==> src/rtl/logic_op_sequencer.sv <==
// Purpose : bit-serial sequencer sharing one 1-bit gate bank (NOT a/b, OR, AND, XOR, XNOR) over WIDTH-bit operands.
// Latency : result valid WIDTH+1 cycles after the accept cycle (1 cycle for illegal opcodes 6/7).
// Backpr. : in_ready only in IDLE; result/err held in DONE until out_ready. Option: RESULT_PARITY_EN adds out_parity.
module logic_op_sequencer #(
    parameter int WIDTH = 8,
    parameter int IDXW  = (WIDTH > 1) ? $clog2(WIDTH) : 1
) (
    input  logic             clk,
    input  logic             rst_n,
    input  logic             in_valid,
    output logic             in_ready,
    input  logic [2:0]       in_op,
    input  logic [WIDTH-1:0] in_a,
    input  logic [WIDTH-1:0] in_b,
    output logic             out_valid,
    input  logic             out_ready,
    output logic [WIDTH-1:0] out_result,
    output logic             out_err,
`ifdef RESULT_PARITY_EN
    output logic             out_parity,
`endif
    output logic             busy,
    output logic [IDXW-1:0]  bit_idx
);

    typedef enum logic [1:0] {
        IDLE = 2'd0,
        RUN  = 2'd1,
        DONE = 2'd2
    } state_t;

    localparam logic [IDXW-1:0] LAST_IDX = IDXW'(WIDTH - 1);

    state_t           state_q;
    state_t           state_d;
    logic [WIDTH-1:0] a_lat;
    logic [WIDTH-1:0] b_lat;
    logic [2:0]       op_lat;
    logic [WIDTH-1:0] result_q;
    logic             err_q;
    logic [IDXW-1:0]  idx_q;
    logic [WIDTH-1:0] result_next;
    logic             gate_bit;
    logic             accept;
    logic             op_legal;
    logic             last_bit;
`ifdef RESULT_PARITY_EN
    logic             parity_q;
`endif

    assign accept    = in_valid && in_ready;
    assign op_legal  = (in_op <= 3'd5);
    assign last_bit  = (idx_q == LAST_IDX);

    assign in_ready   = (state_q == IDLE);
    assign out_valid  = (state_q == DONE);
    assign busy       = (state_q != IDLE);
    assign out_result = result_q;
    assign out_err    = err_q;
    assign bit_idx    = idx_q;
`ifdef RESULT_PARITY_EN
    assign out_parity = parity_q;
`endif

    // Shared 1-bit gate bank on the latched operand bits, plus the result word with that bit merged in
    always_comb begin
        gate_bit = 1'b0;
        case (op_lat)
            3'd0:    gate_bit = ~a_lat[idx_q];
            3'd1:    gate_bit = ~b_lat[idx_q];
            3'd2:    gate_bit = a_lat[idx_q] | b_lat[idx_q];
            3'd3:    gate_bit = a_lat[idx_q] & b_lat[idx_q];
            3'd4:    gate_bit = a_lat[idx_q] ^ b_lat[idx_q];
            3'd5:    gate_bit = ~(a_lat[idx_q] ^ b_lat[idx_q]);
            default: gate_bit = 1'b0;
        endcase
        result_next         = result_q;
        result_next[idx_q]  = gate_bit;
    end

    // State register; reset aborts any operation in flight
    always_ff @(posedge clk or negedge rst_n) begin
        if (!rst_n) state_q <= IDLE;
        else        state_q <= state_d;
    end

    // Next-state: illegal opcodes skip RUN and report straight from DONE
    always_comb begin
        state_d = state_q;
        case (state_q)
            IDLE:    if (accept) state_d = op_legal ? RUN : DONE;
            RUN:     if (last_bit) state_d = DONE;
            DONE:    if (out_ready) state_d = IDLE;
            default: state_d = IDLE;
        endcase
    end

    // Datapath: latch command on accept, fill one result bit per clock, clear err on handoff
    always_ff @(posedge clk or negedge rst_n) begin
        if (!rst_n) begin
            a_lat    <= '0;
            b_lat    <= '0;
            op_lat   <= '0;
            result_q <= '0;
            err_q    <= 1'b0;
            idx_q    <= '0;
`ifdef RESULT_PARITY_EN
            parity_q <= 1'b0;
`endif
        end else begin
            case (state_q)
                IDLE: begin
                    if (accept) begin
                        a_lat    <= in_a;
                        b_lat    <= in_b;
                        op_lat   <= in_op;
                        result_q <= '0;
                        err_q    <= !op_legal;
                        idx_q    <= '0;
`ifdef RESULT_PARITY_EN
                        parity_q <= 1'b0;
`endif
                    end
                end
                RUN: begin
                    result_q <= result_next;
                    if (last_bit) begin
                        idx_q    <= '0;
`ifdef RESULT_PARITY_EN
                        parity_q <= ^result_next;
`endif
                    end else begin
                        idx_q <= idx_q + IDXW'(1);
                    end
                end
                DONE: begin
                    if (out_ready) err_q <= 1'b0;
                end
                default: begin
                    idx_q <= '0;
                end
            endcase
        end
    end

endmodule

==> config.mk <==
export PLATFORM = ihp-sg13g2
export DESIGN_NAME = logic_op_sequencer
export DESIGN_NICKNAME = d
export VERILOG_FILES = /design/src/rtl/logic_op_sequencer.sv
export SDC_FILE = /design/constraint.sdc
export NUM_CORES = 1
export LEC_CHECK = 0
export BUFFER_PORTS_ARGS = -buffer_cell sg13g2_buf_2
export CORE_ASPECT_RATIO = 1.75
export CORE_MARGIN = 20
export CORE_UTILIZATION = 39
export CTS_BUF_LIST = sg13g2_buf_2
export DETAILED_ROUTE_END_ITERATION = 7
export PLACE_DENSITY = 0.7
export RECOVER_POWER = 25
export SLEW_MARGIN = 40
export SYNTH_ARGS = -nofsm -noshare
export SYNTH_HDL_FRONTEND = slang
export SYNTH_SLANG_ARGS = --single-unit
==> constraint.sdc <==
create_clock -name clk -period 1.7 [get_ports clk]
set_clock_uncertainty 0.1 [all_clocks]
set_input_delay 0.34 -clock clk [delete_from_list [all_inputs] [get_ports clk]]
set_output_delay 0.34 -clock clk [all_outputs]
set_load 0.02 [all_outputs]
# Word-level counts from Yosys, hierarchy flattened
# Index checks and enable logic that the tools add are counted.
# word_totals
reg_bits	33
latch_bits	0
mem_bits_rw	0
rom_bits	0
mem_count	0
# op_classes
n_addsub	1
multipliers	0
div_mod_pow	0
order_cmp	3
eq_ne	11
n_shift	0
muxes	21
bitwise	7
n_reduce_logical	13
# op_table
cell	n
$pmux 8 s2	1
$eq 3x3->1 const B	3
$pmux 3 s3	1
$bwmux 8	1
$mux 2	4
$mux 8	1
$bmux 1 s3	2
$eq 3x2->1 const B	2
$mux 3	2
$pmux 1 s6	1
$pmux 2 s3	1
$reduce_and 2->1	3
$reduce_and 3->1	2
$reduce_bool 2->1	3
$mux 1	5
$lt 3x4->1 const B	1
$ne 2x1->1 const B	2
$not 1->1	4
$add 3x1->3 const B	1
$demux 1 s3	1
$eq 3x1->1 const B	1
$ge 3x1->1 const B	1
$le 3x3->1 const B	1
$logic_not 3->1	1
10 further kinds	11

# Logic depth before layout (Yosys ltp)
# Gate-level depths: netlist of the first run.
# depth
ltp_word	7
ltp_mapped	9
depth_no_buf	7

# Least setup slack after synthesis of the first run
# OpenSTA, ideal clock, no wires.
# synth_timing
path_type	reg-to-reg
from	register idx_q[0] (netlist: bit_idx[0])
to	register result_q[0] (netlist: out_result[0])
setup_ns	0.121
arrival_ns	1.297
required_time_ns	1.479
path_slack_ns	0.181
path_stages_with_launch	8
synth_period_minus_slack_ns	1.519
path_cell_list	dfrbpq_1 mux2_1 mux4_1 nor3_2 mux2_1 nor3_1 nor4_2 mux2_1
# synth_between
elab_chain_cells	7
elab_cells_between_ends	18
classes_between	order compare: 2; mux: 9; bitwise: 6; reduce/logical: 1
# synth_lines
element	line	source
from (decl)	41	logic [IDXW-1:0] idx_q;
from (signal assigned)	133	idx_q <= idx_q + IDXW'(1);
$bmux 1 s3, on equally long branches	-	
$mux 1, on equally long branches	-	
$xor 1x1->1	73, 74	
$not 1->1	74	3'd5: gate_bit = ~(a_lat[idx_q] ^ b_lat[idx_q]);
$pmux 1 s6	68	case (op_lat)
$bwmux 8 (*)	78	result_next[idx_q] = gate_bit;
$pmux 8 s2 (*)	111	case (state_q)
to (signal assigned)	126	result_q <= result_next;
to (decl)	39	logic [WIDTH-1:0] result_q;
# Mark *: on every way between the ends. The rest lies on a longest branch, timed or not. The select of a mux whose other input is x is not followed.
# A chain may end at the register's enable or synchronous reset.

# Final worst setup path of the first run
# layout_timing
from	register idx_q[0] (netlist: bit_idx[0])
to	register result_q[7] (netlist: out_result[7])
# The elaborated chain is that of the path after synthesis.

==> metrics.txt, run 1 <==
root buffer cell=buf_2; area of the multi-input gates=roughly 1300 sq um; FF/Latch Area=around 1600 sq um; GPL Wtd Cong=a little under 0.5; Worst Hold Class=primary input to register; CTS tree=built; tap cells=0; TritonCTS Sinks=33; total negative setup slack=0 ps; Final Max Slew Viols=0; max-fanout violation count=0; FF+latch count, synth=33; area grow syn2layout=16.19%; Comb pwr share=between 30% and 40%; clock buffer depth=2; worst hold slack=about 180 ps; count of cell types in the netlist=25; P_sw=between 800 and 900 uW; Leak=0.2623 uW; Data arrival, critical path=between 1500 and 2000 ps; pwr dens=about 910 nW/um^2; hold depth=2; Rows=30; Least-Margin Pin Slew=around 260 ps; vias post-DR=around 1.2k; top sig layer=Metal4; post-cts sizing count=0; type of destination of the critical path=register; gr usage total=around 4.8%; htree depth=3; CP Depth=8; Synth area leaders=dfrbpq_1 53%, mux2_1 20%, and2_1 2.7%; Worst Path Required=1730 ps; Cells after DPL=~200; HPWL Detailed=about 4100 um; # nets final=between 200 and 250; initial DRC count=65; Slowest-stage cell, CP=dfrbpq_1; Synth top area share=a little over half; Core Box Area=between 7000 and 8000 sq um; Warnings, synthesis=1; vias per inst=about 5.5; CP Launch Type=register; antenna violations before repair=0; Layout fillers=between 400 and 500; Metal2 wire length=3112 um; fmax=between 0.6 and 0.7 GHz; Max Cap Viol=0; number of global-route vias before repair=between 1k and 1.5k; Post-Route WL=between 5000 and 6000 um; VDD IR max=a little over 9 mV; gr ovfl total=0; syn_nets=173; cell accounting for the most synthesized area=dfrbpq_1; Crit path largest cell delay=260 ps; worst-skew pair later-pin latency=roughly 250 ps; Routed wire per std cell=24.06 um; RSZ-0062 raised after global routing=no; final worst-path cycle share=94.66%; antenna-violating nets left=0; hold buffer count at cts=0; Post-Syn Instances=150; internal power=approximately 2300 uW; DR pass1 iterations=4; reg2reg setup slack=~90 ps; Seq pwr share=53.3%; Die Y=~160 um; die area=16,770 sq um; ant diodes=0; Remaining DRCs=0; largest net degree at the start of global routing=9; Metal4 Wirelength=~42 um; setup ws final=between 90 and 100 ps; Worst Path Buf+Inv=1; # IOs=38; CTS Buf Count=9; Sw Ratio=27.31%; Clk pwr share=under 10%; sequential share of the synthesized area=between 50% and 60%; Final Util=between 40% and 50%; initial core utilization=about two fifths; clk slew on worst S/H paths=about 60 ps; routed wl Metal3=around 2000 um; Rel. slew slack=between 80% and 90%; min Tclk post-route=approximately 1600 ps; IO Port Bufs=37; Syn Area/Cell=between 20 and 25 sq um; Finished Layout Cells=around 210; status=finished, final reports clean; global-route wire length before repair=8136 um; worst-case reg-to-reg path depth=8; share of layout cells above drive strength 1=a little under a quarter; setup bufs post-CTS=0; Max FO, Critical Path=8; final setup violation count=0; mapped cell area=3048 sq um; crit path cell chain=mux2_1 > mux4_1 > nor3_2 > mux2_1 > nor3_1 > nor4_2 > buf_8 > mux2_1; crit path kind=register to register; Die X=106.8 um; Largest delay share family, worst path=multiplexers; Top cell by count, worst path=mux2_1; Final Hold Viols=0; Post-Place Worst Slack=67.05 ps
worst register-to-register path: cells and delay by family (launching register included):
| family | cells | stage delay, ps |
|---|---|---|
| mux | 4 | 690 |
| simple gates | 3 | 350 |
| buf+inv | 1 | 90 |
| flops | 1 | 260 |
synthesized netlist by cell type:
cell / number
nor3_2: 1
and2_1: 9
mux4_1: 1
nor4_1: 3
o21ai_1: 9
or2_1: 1
nor2_1: 10
xnor2_1: 1
inv_1: 8
nor4_2: 1
nor2b_1: 4
xor2_1: 1
nand3b_1: 2
nor3_1: 8
a21oi_1: 2
nand3_1: 3
mux2_1: 33
buf_4: 2
dfrbpq_1: 33
a221oi_1: 1
buf_8: 3
nand2_2: 1
nand2b_1: 4
nand2_1: 8
buf_1: 1
per-stage QoR:
stage	area, sq um	power (uW)
global placement	3400	2851
global route	3542	3408
finish	3542	3215
detailed placement	3400	2868
CTS	3520	3159
floorplan	3048	2615
cells in the final DEF (no fill, tap or decap), drive strengths merged:
master and instances:
nand2b 4, nor3 9, nor2 10, o21ai 9, mux2 33, a221oi 1, inv 15, xor2 1
buf 63, mux4 1, nor4 4, or2 1, a21oi 2, nor2b 4, xnor2 1, nand3b 2
dfrbpq 33, nand3 3, nand2 9, and2 9
power groups by stage:
stage	clock (uW)	combinational, uW	sequential [uW]
CTS	305	1130	1720
global route	338	1320	1750
detailed placement	0	1130	1740
global placement	0	1120	1730
finish	298	1200	1720
floorplan	0	876	1740
logic make-up after synthesis:
kind of cell	count (synthesis)	synth area share, %
DFF	33	53.04
muxes	34	20.89
and+or+nand+nor	55	16.43
xor gates and xnor gates	2	0.9524
buffers and inverters	14	4.940
AOI/OAI and AO/OA	12	3.750
per-layer routing:
metal,global-route usage (%),up-vias
Metal1,-,668
Metal2,13.58,496
Metal3,6.377,13
Metal4,0,0
Metal5,0,-
state kept, by name, indices dropped and copies added, names as in the netlist:
name / cells
a_lat: 8
b_lat: 8
op_lat: 3
out_err: 1
bit_idx: 3
out_result: 8
state_q: 2
cell type report:
type | count | area share (%)
sequential | 33 | 45.65
multi-input combinational | 103 | 36.17
timing repair buffer | 54 | 13.58
clock buffer | 9 | 2.305
inverter | 8 | 1.230
clock inverter | 7 | 1.076
final timing paths:
kind | startpoint | end
worst max-delay path | bit_idx[0] | out_result[7]
worst min-delay path | in_b[7] | b_lat[7]
worst max register to register | bit_idx[0] | out_result[7]
worst min register to register | out_err | out_err
max in group asynchronous | rst_n | op_lat[2]
min in group asynchronous | rst_n | out_err
(Power assumes the default switching activity.)
==> run 2, diff against run 1 <==
--- a/config.mk
+++ b/config.mk
@@ -11,6 +11,7 @@
 export CORE_UTILIZATION = 39
 export CTS_BUF_LIST = sg13g2_buf_2
 export DETAILED_ROUTE_END_ITERATION = 7
+export MAX_ROUTING_LAYER = Metal4
 export PLACE_DENSITY = 0.7
 export RECOVER_POWER = 25
 export SLEW_MARGIN = 40
==> run 2 against run 1 <==
Against the previous run: maximum frequency is 0.14% higher; critical path depth stayed put; power hardly changed; combinational power hardly changed; utilization stayed put; largest cell class unchanged.
==> metrics.txt, run 2 (synthesized netlist as in run 1, its figures left out) <==
area grow syn2layout=16.19% (unchanged); die area=16,770 sq um (unchanged); antenna violations before repair=0 (unchanged); Rows=30 (unchanged); global-route wire length before repair=8164 um (+0.34%); DR pass1 iterations=5 (+1); Final Hold Viols=0 (unchanged); clk slew on worst S/H paths=50 ps (about the same); crit path kind=register to register; CTS tree=built; Metal2 wire length=3073 um (-1.3%); gr ovfl total=0 (unchanged); Data arrival, critical path=1640 ps (about the same); Max Cap Viol=0 (unchanged); vias post-DR=1,193 (+1.4%); Remaining DRCs=0 (unchanged); Routed wire per std cell=24.09 um (+0.14%); ant diodes=0 (unchanged); Die Y=157.0 um (unchanged); hold depth=2 (unchanged); CTS Buf Count=9 (unchanged); antenna-violating nets left=0 (unchanged); routed wl Metal3=2002 um (+0.35%); IO Port Bufs=37 (unchanged); min Tclk post-route=1607 ps (-2.257 ps); fmax=0.6223 GHz (+0.14%); max-fanout violation count=0 (unchanged); Max FO, Critical Path=8 (unchanged); root buffer cell=buf_2; worst-skew pair later-pin latency=250 ps (about the same); initial core utilization=40.58% (unchanged); Post-Route WL=5156 um (+0.14%); Layout fillers=463 (unchanged); TritonCTS Sinks=33 (unchanged); gr usage total=6.653% (+1.9 points); Least-Margin Pin Slew=256.4 ps (+0.2127 ps); final setup violation count=0 (unchanged); total negative setup slack=0 ps (unchanged); post-cts sizing count=0 (unchanged); most frequent cells in the layout=45 x buf_2, 33 x mux2_1, 33 x dfrbpq_1; htree depth=3 (unchanged); type of destination of the critical path=register; share of layout cells above drive strength 1=23.36% (unchanged); initial DRC count=58 (-11%); final worst-path cycle share=94.53% (-0.13 points); # IOs=38 (unchanged); pwr dens=907.8 nW/um^2 (about the same); clock buffer depth=2 (unchanged); VDD IR max=9.223 mV (+0.17%); Worst Hold Class=primary input to register; hold buffer count at cts=0 (unchanged); Metal4 Wirelength=79 um (+88%); Rel. slew slack=89.77% (about the same); Final Max Slew Viols=0 (unchanged); Worst Path Required=1730 ps (about the same); commonest non-fill, non-tap cell in the layout=buf_2; worst hold slack=183.0 ps (+0.8710 ps); worst-case reg-to-reg path depth=8 (unchanged); Core Box Area=7512 sq um (unchanged); RSZ-0062 raised after global routing=no; status=finished, final reports clean; tap cells=0 (unchanged); CP Launch Type=register; GPL Wtd Cong=0.6089 (+23%); number of global-route vias before repair=1,237 (+0.41%); Die X=106.8 um (unchanged); Final Util=47.15% (unchanged); HPWL Detailed=4149 um (unchanged); # nets final=232 (unchanged); vias per inst=5.575 (+1.4%); largest net degree at the start of global routing=9 (unchanged); Leak=0.2623 uW (unchanged)
-- run 2: through the flow --
stage / instances / setup slack (ps) / total power [uW] / instance area (sq um)
CTS: 213 / 40.90 / 3159 / 3520
floorplan: 150 / 181.3 / 2615 / 3048
global route: 214 / 3.583 / 3409 / 3542
global placement: 197 / 109.4 / 2851 / 3400
detailed placement: 197 / 67.05 / 2868 / 3400
finish: 214 / 92.96 / 3215 / 3542
-- run 2: where the power goes --
part           internal [uW]  switching (uW)
Combinational            676             527
Clock                    116             181
Sequential              1540             171
-- run 2: layout make-up --
| class | instances | area [sq um] | area share [%] |
|---|---|---|---|
| sequential | 33 | 1617 | 45.65 |
| multi-input combinational | 103 | 1281 | 36.17 |
| timing repair buffer | 54 | 480.8 | 13.58 |
| clock buffer | 9 | 81.65 | 2.305 |
| inverter | 8 | 43.55 | 1.230 |
| clock inverter | 7 | 38.10 | 1.076 |
-- run 2: per-layer routing --
layer	vias up	part of all wire (%)	global-route usage [%]
Metal5	-	0	-
Metal3	13	39	6.243
Metal4	0	1.5	0
Metal1	669	-	-
Metal2	511	60	13.84
-- run 2: worst paths after layout --
check,from,endpoint,slack (ps)
setup / recovery,bit_idx[0],out_result[7],90
hold / removal,in_a[4],a_lat[4],180
setup reg to reg,bit_idx[0],out_result[7],90
hold reg to reg,b_lat[6],b_lat[6],220
max in group asynchronous,rst_n,op_lat[2],920
min in group asynchronous,rst_n,out_err,280
-- run 2: critical path, stage by stage (launching register included) --
cell      delay, ps
dfrbpq_1        260
mux2_1          190
mux4_1          200
nor3_2          150
mux2_1          190
nor3_1          130
nor4_2           70
buf_8            90
mux2_1          110
-- run 2: timing repair --
action	CTS	global route
hold endpoints to repair	0	0
setup buffers	0	1
endpoints found under the setup margin	0	8
==> run 3, diff against run 2 <==
--- a/config.mk
+++ b/config.mk
@@ -12,7 +12,6 @@
 export CTS_BUF_LIST = sg13g2_buf_2
 export DETAILED_ROUTE_END_ITERATION = 7
 export MAX_ROUTING_LAYER = Metal4
-export PLACE_DENSITY = 0.7
 export RECOVER_POWER = 25
 export SLEW_MARGIN = 40
 export SYNTH_ARGS = -nofsm -noshare
==> run 3 against run 2 <==
Against the previous run: global-route usage rose by 0.46 points; maximum frequency fell by 0.56%; hold slack got worse by 5.4 ps; via count rose by 4.6%; sequential share of layout area rose by 0.45 points; register-to-register slack barely moved; utilization fell by 0.46 points; final cell count fell by 1.9%; combinational power barely moved; clock power rose by 1%; sequential cell count did not move; sequential power barely moved; critical path type unchanged; critical endpoint is now out_result[3]; largest cell class unchanged; highest routed layer unchanged.
==> metrics.txt, run 3 (synthesized netlist as in run 1, its figures left out) <==
status=finished, final reports clean; Remaining DRCs=0 (unchanged); VDD IR max=5.574 mV (-40%); commonest non-fill, non-tap cell in the layout=buf_2; total negative setup slack=0 ps (unchanged); P_sw=918.6 uW (+4.6%); type of destination of the critical path=register; antenna violations before repair=0 (unchanged); worst-case reg-to-reg path depth=8 (unchanged); initial core utilization=40.58% (unchanged); GPL Wtd Cong=0.6340 (+4.1%); clk slew on worst S/H paths=60 ps (about the same); reg2reg setup slack=80 ps (about the same); crit path kind=register to register; TritonCTS Sinks=33 (unchanged); Rel. slew slack=89.80% (about the same); # nets final=228 (-1.7%); Comb pwr share=37.6% (+0.2 points); Final Max Slew Viols=0 (unchanged); gr usage total=7.112% (+0.46 points); Slowest-stage cell, CP=dfrbpq_1; worst hold slack=177.6 ps (-5.385 ps); gr ovfl total=0 (unchanged); largest net degree at the start of global routing=9 (unchanged); Rows=30 (unchanged); Leak=0.2642 uW (+0.70%); Top cell by count, worst path=mux2_1; worst-skew pair later-pin latency=250 ps (about the same); Worst setup endpoint=out_result[3]; CTS Buf Count=9 (unchanged); Worst Path Buf+Inv=1 (unchanged); Routed wire per std cell=27.10 um (+12%); die area=16,770 sq um (unchanged); CP Launch Type=register; IO Port Bufs=37 (unchanged); Core Box Area=7512 sq um (unchanged); Worst R2R End=out_result[3]; pwr dens=925.8 nW/um^2 (+2.0%); global-route wire length before repair=8611 um (+5.5%); post-cts sizing count=0 (unchanged); root buffer cell=buf_2; setup ws final=83.95 ps (-9.011 ps); fmax=0.6188 GHz (-0.56%); internal power=2328 uW (-0.36%); Cells after DPL=193 (-2.0%); Hold Startpoint=in_a[5]; HPWL Detailed=4586 um (+11%); share of layout cells above drive strength 1=23.81% (+0.45 points); crit path cell chain=mux2_1 > mux4_1 > nor3_2 > mux2_1 > nor3_1 > nor4_2 > buf_8 > mux2_1; Die X=106.8 um (unchanged); vias per inst=5.943 (+6.6%); Max FO, Critical Path=8 (unchanged); area grow syn2layout=15.06%; max-fanout violation count=0 (unchanged); Layout fillers=462 (-0.22%); min Tclk post-route=1616 ps (+9.011 ps); tap cells=0 (unchanged); Clk pwr share=9.3% (about the same); initial DRC count=73 (+26%); Post-Route WL=5691 um (+10%); most frequent cells in the layout=46 x buf_2, 33 x mux2_1, 33 x dfrbpq_1; Finished Layout Cells=210 (-1.9%); final setup violation count=0 (unchanged); reg2reg start=bit_idx[0]; Max Cap Viol=0 (unchanged); DR pass1 iterations=4 (-1); Final Cell Area=3507 sq um (-0.97%); Seq pwr share=53.1% (-0.2 points); Crit path largest cell delay=250 ps (about the same); Die Y=157.0 um (unchanged); antenna-violating nets left=0 (unchanged); Largest delay share family, worst path=multiplexers; Crit. Startpoint=bit_idx[0]; # IOs=38 (unchanged); Worst Path Required=1730 ps (about the same); Final Hold Viols=0 (unchanged); htree depth=3 (unchanged); vias post-DR=1,248 (+4.6%); Least-Margin Pin Slew=255.6 ps (-0.7517 ps); Worst Hold Class=primary input to register; ant diodes=0 (unchanged); final worst-path cycle share=95.06% (+0.53 points); Post-Place Worst Slack=42.98 ps (-24.07 ps); CP Depth=8 (unchanged); Placed Area=3368 sq um (-0.96%); Data arrival, critical path=1650 ps (about the same); CTS tree=built; clock buffer depth=2 (unchanged); Sw Ratio=28.29% (+0.97 points); number of global-route vias before repair=1,250 (+1.1%)
run 3: cell count changes in the layout (fill, tap and decap cells not counted):
cell   previous run  this run
buf_1            16        12
buf_2            45        46
buf_4             1         0
run 3: per-stage QoR:
step	power (uW)	utilization (%)
global route	3429	46.69
detailed placement	2889	44.83
floorplan	2615	-
global placement	2847	44.83
finish	3247	46.69
CTS	3190	46.43
run 3: per-layer routing:
layer / wire length [um] / global-route usage [%] / share of wire (%) / up-vias
Metal5: 0 / - / 0 / -
Metal2: 3477 / 15.01 / 61 / 557
Metal3: 2091 / 6.511 / 37 / 28
Metal1: - / - / - / 663
Metal4: 123 / 0 / 2.2 / 0
run 3: worst min path at each step:
| stage | endpoint | slack, ps | cells after the start |
|---|---|---|---|
| 2_1_floorplan | b_lat[7] | 200 | 1 |
| 3_3_place_gp | out_err | 190 | 2 |
| 3_5_place_dp | a_lat[7] | 210 | 1 |
| 4_1_cts | b_lat[4] | 170 | 2 |
| 5_1_grt | a_lat[7] | 140 | 2 |
| 6_report | a_lat[5] | 180 | 2 |
run 3: cell type report:
type | count | area (sq um) | area share [%]
clock buffer | 9 | 81.65 | 2.328
clock inverter | 7 | 38.10 | 1.086
inverter | 8 | 43.55 | 1.242
multi-input combinational | 103 | 1281 | 36.52
sequential | 33 | 1617 | 46.09
timing repair buffer | 50 | 446.3 | 12.73
run 3: what timing repair did:
item	in CTS	in global routing
hold buffers	0	0
setup buffers	0	1
endpoints found under the setup margin	0	8
run 3: power groups by stage:
| stage | Clock (uW) | Sequential, uW | Combinational (uW) |
|---|---|---|---|
| floorplan | 0 | 1740 | 876 |
| global placement | 0 | 1740 | 1110 |
| detailed placement | 0 | 1750 | 1140 |
| CTS | 310 | 1730 | 1150 |
| global route | 345 | 1750 | 1330 |
| finish | 301 | 1720 | 1220 |
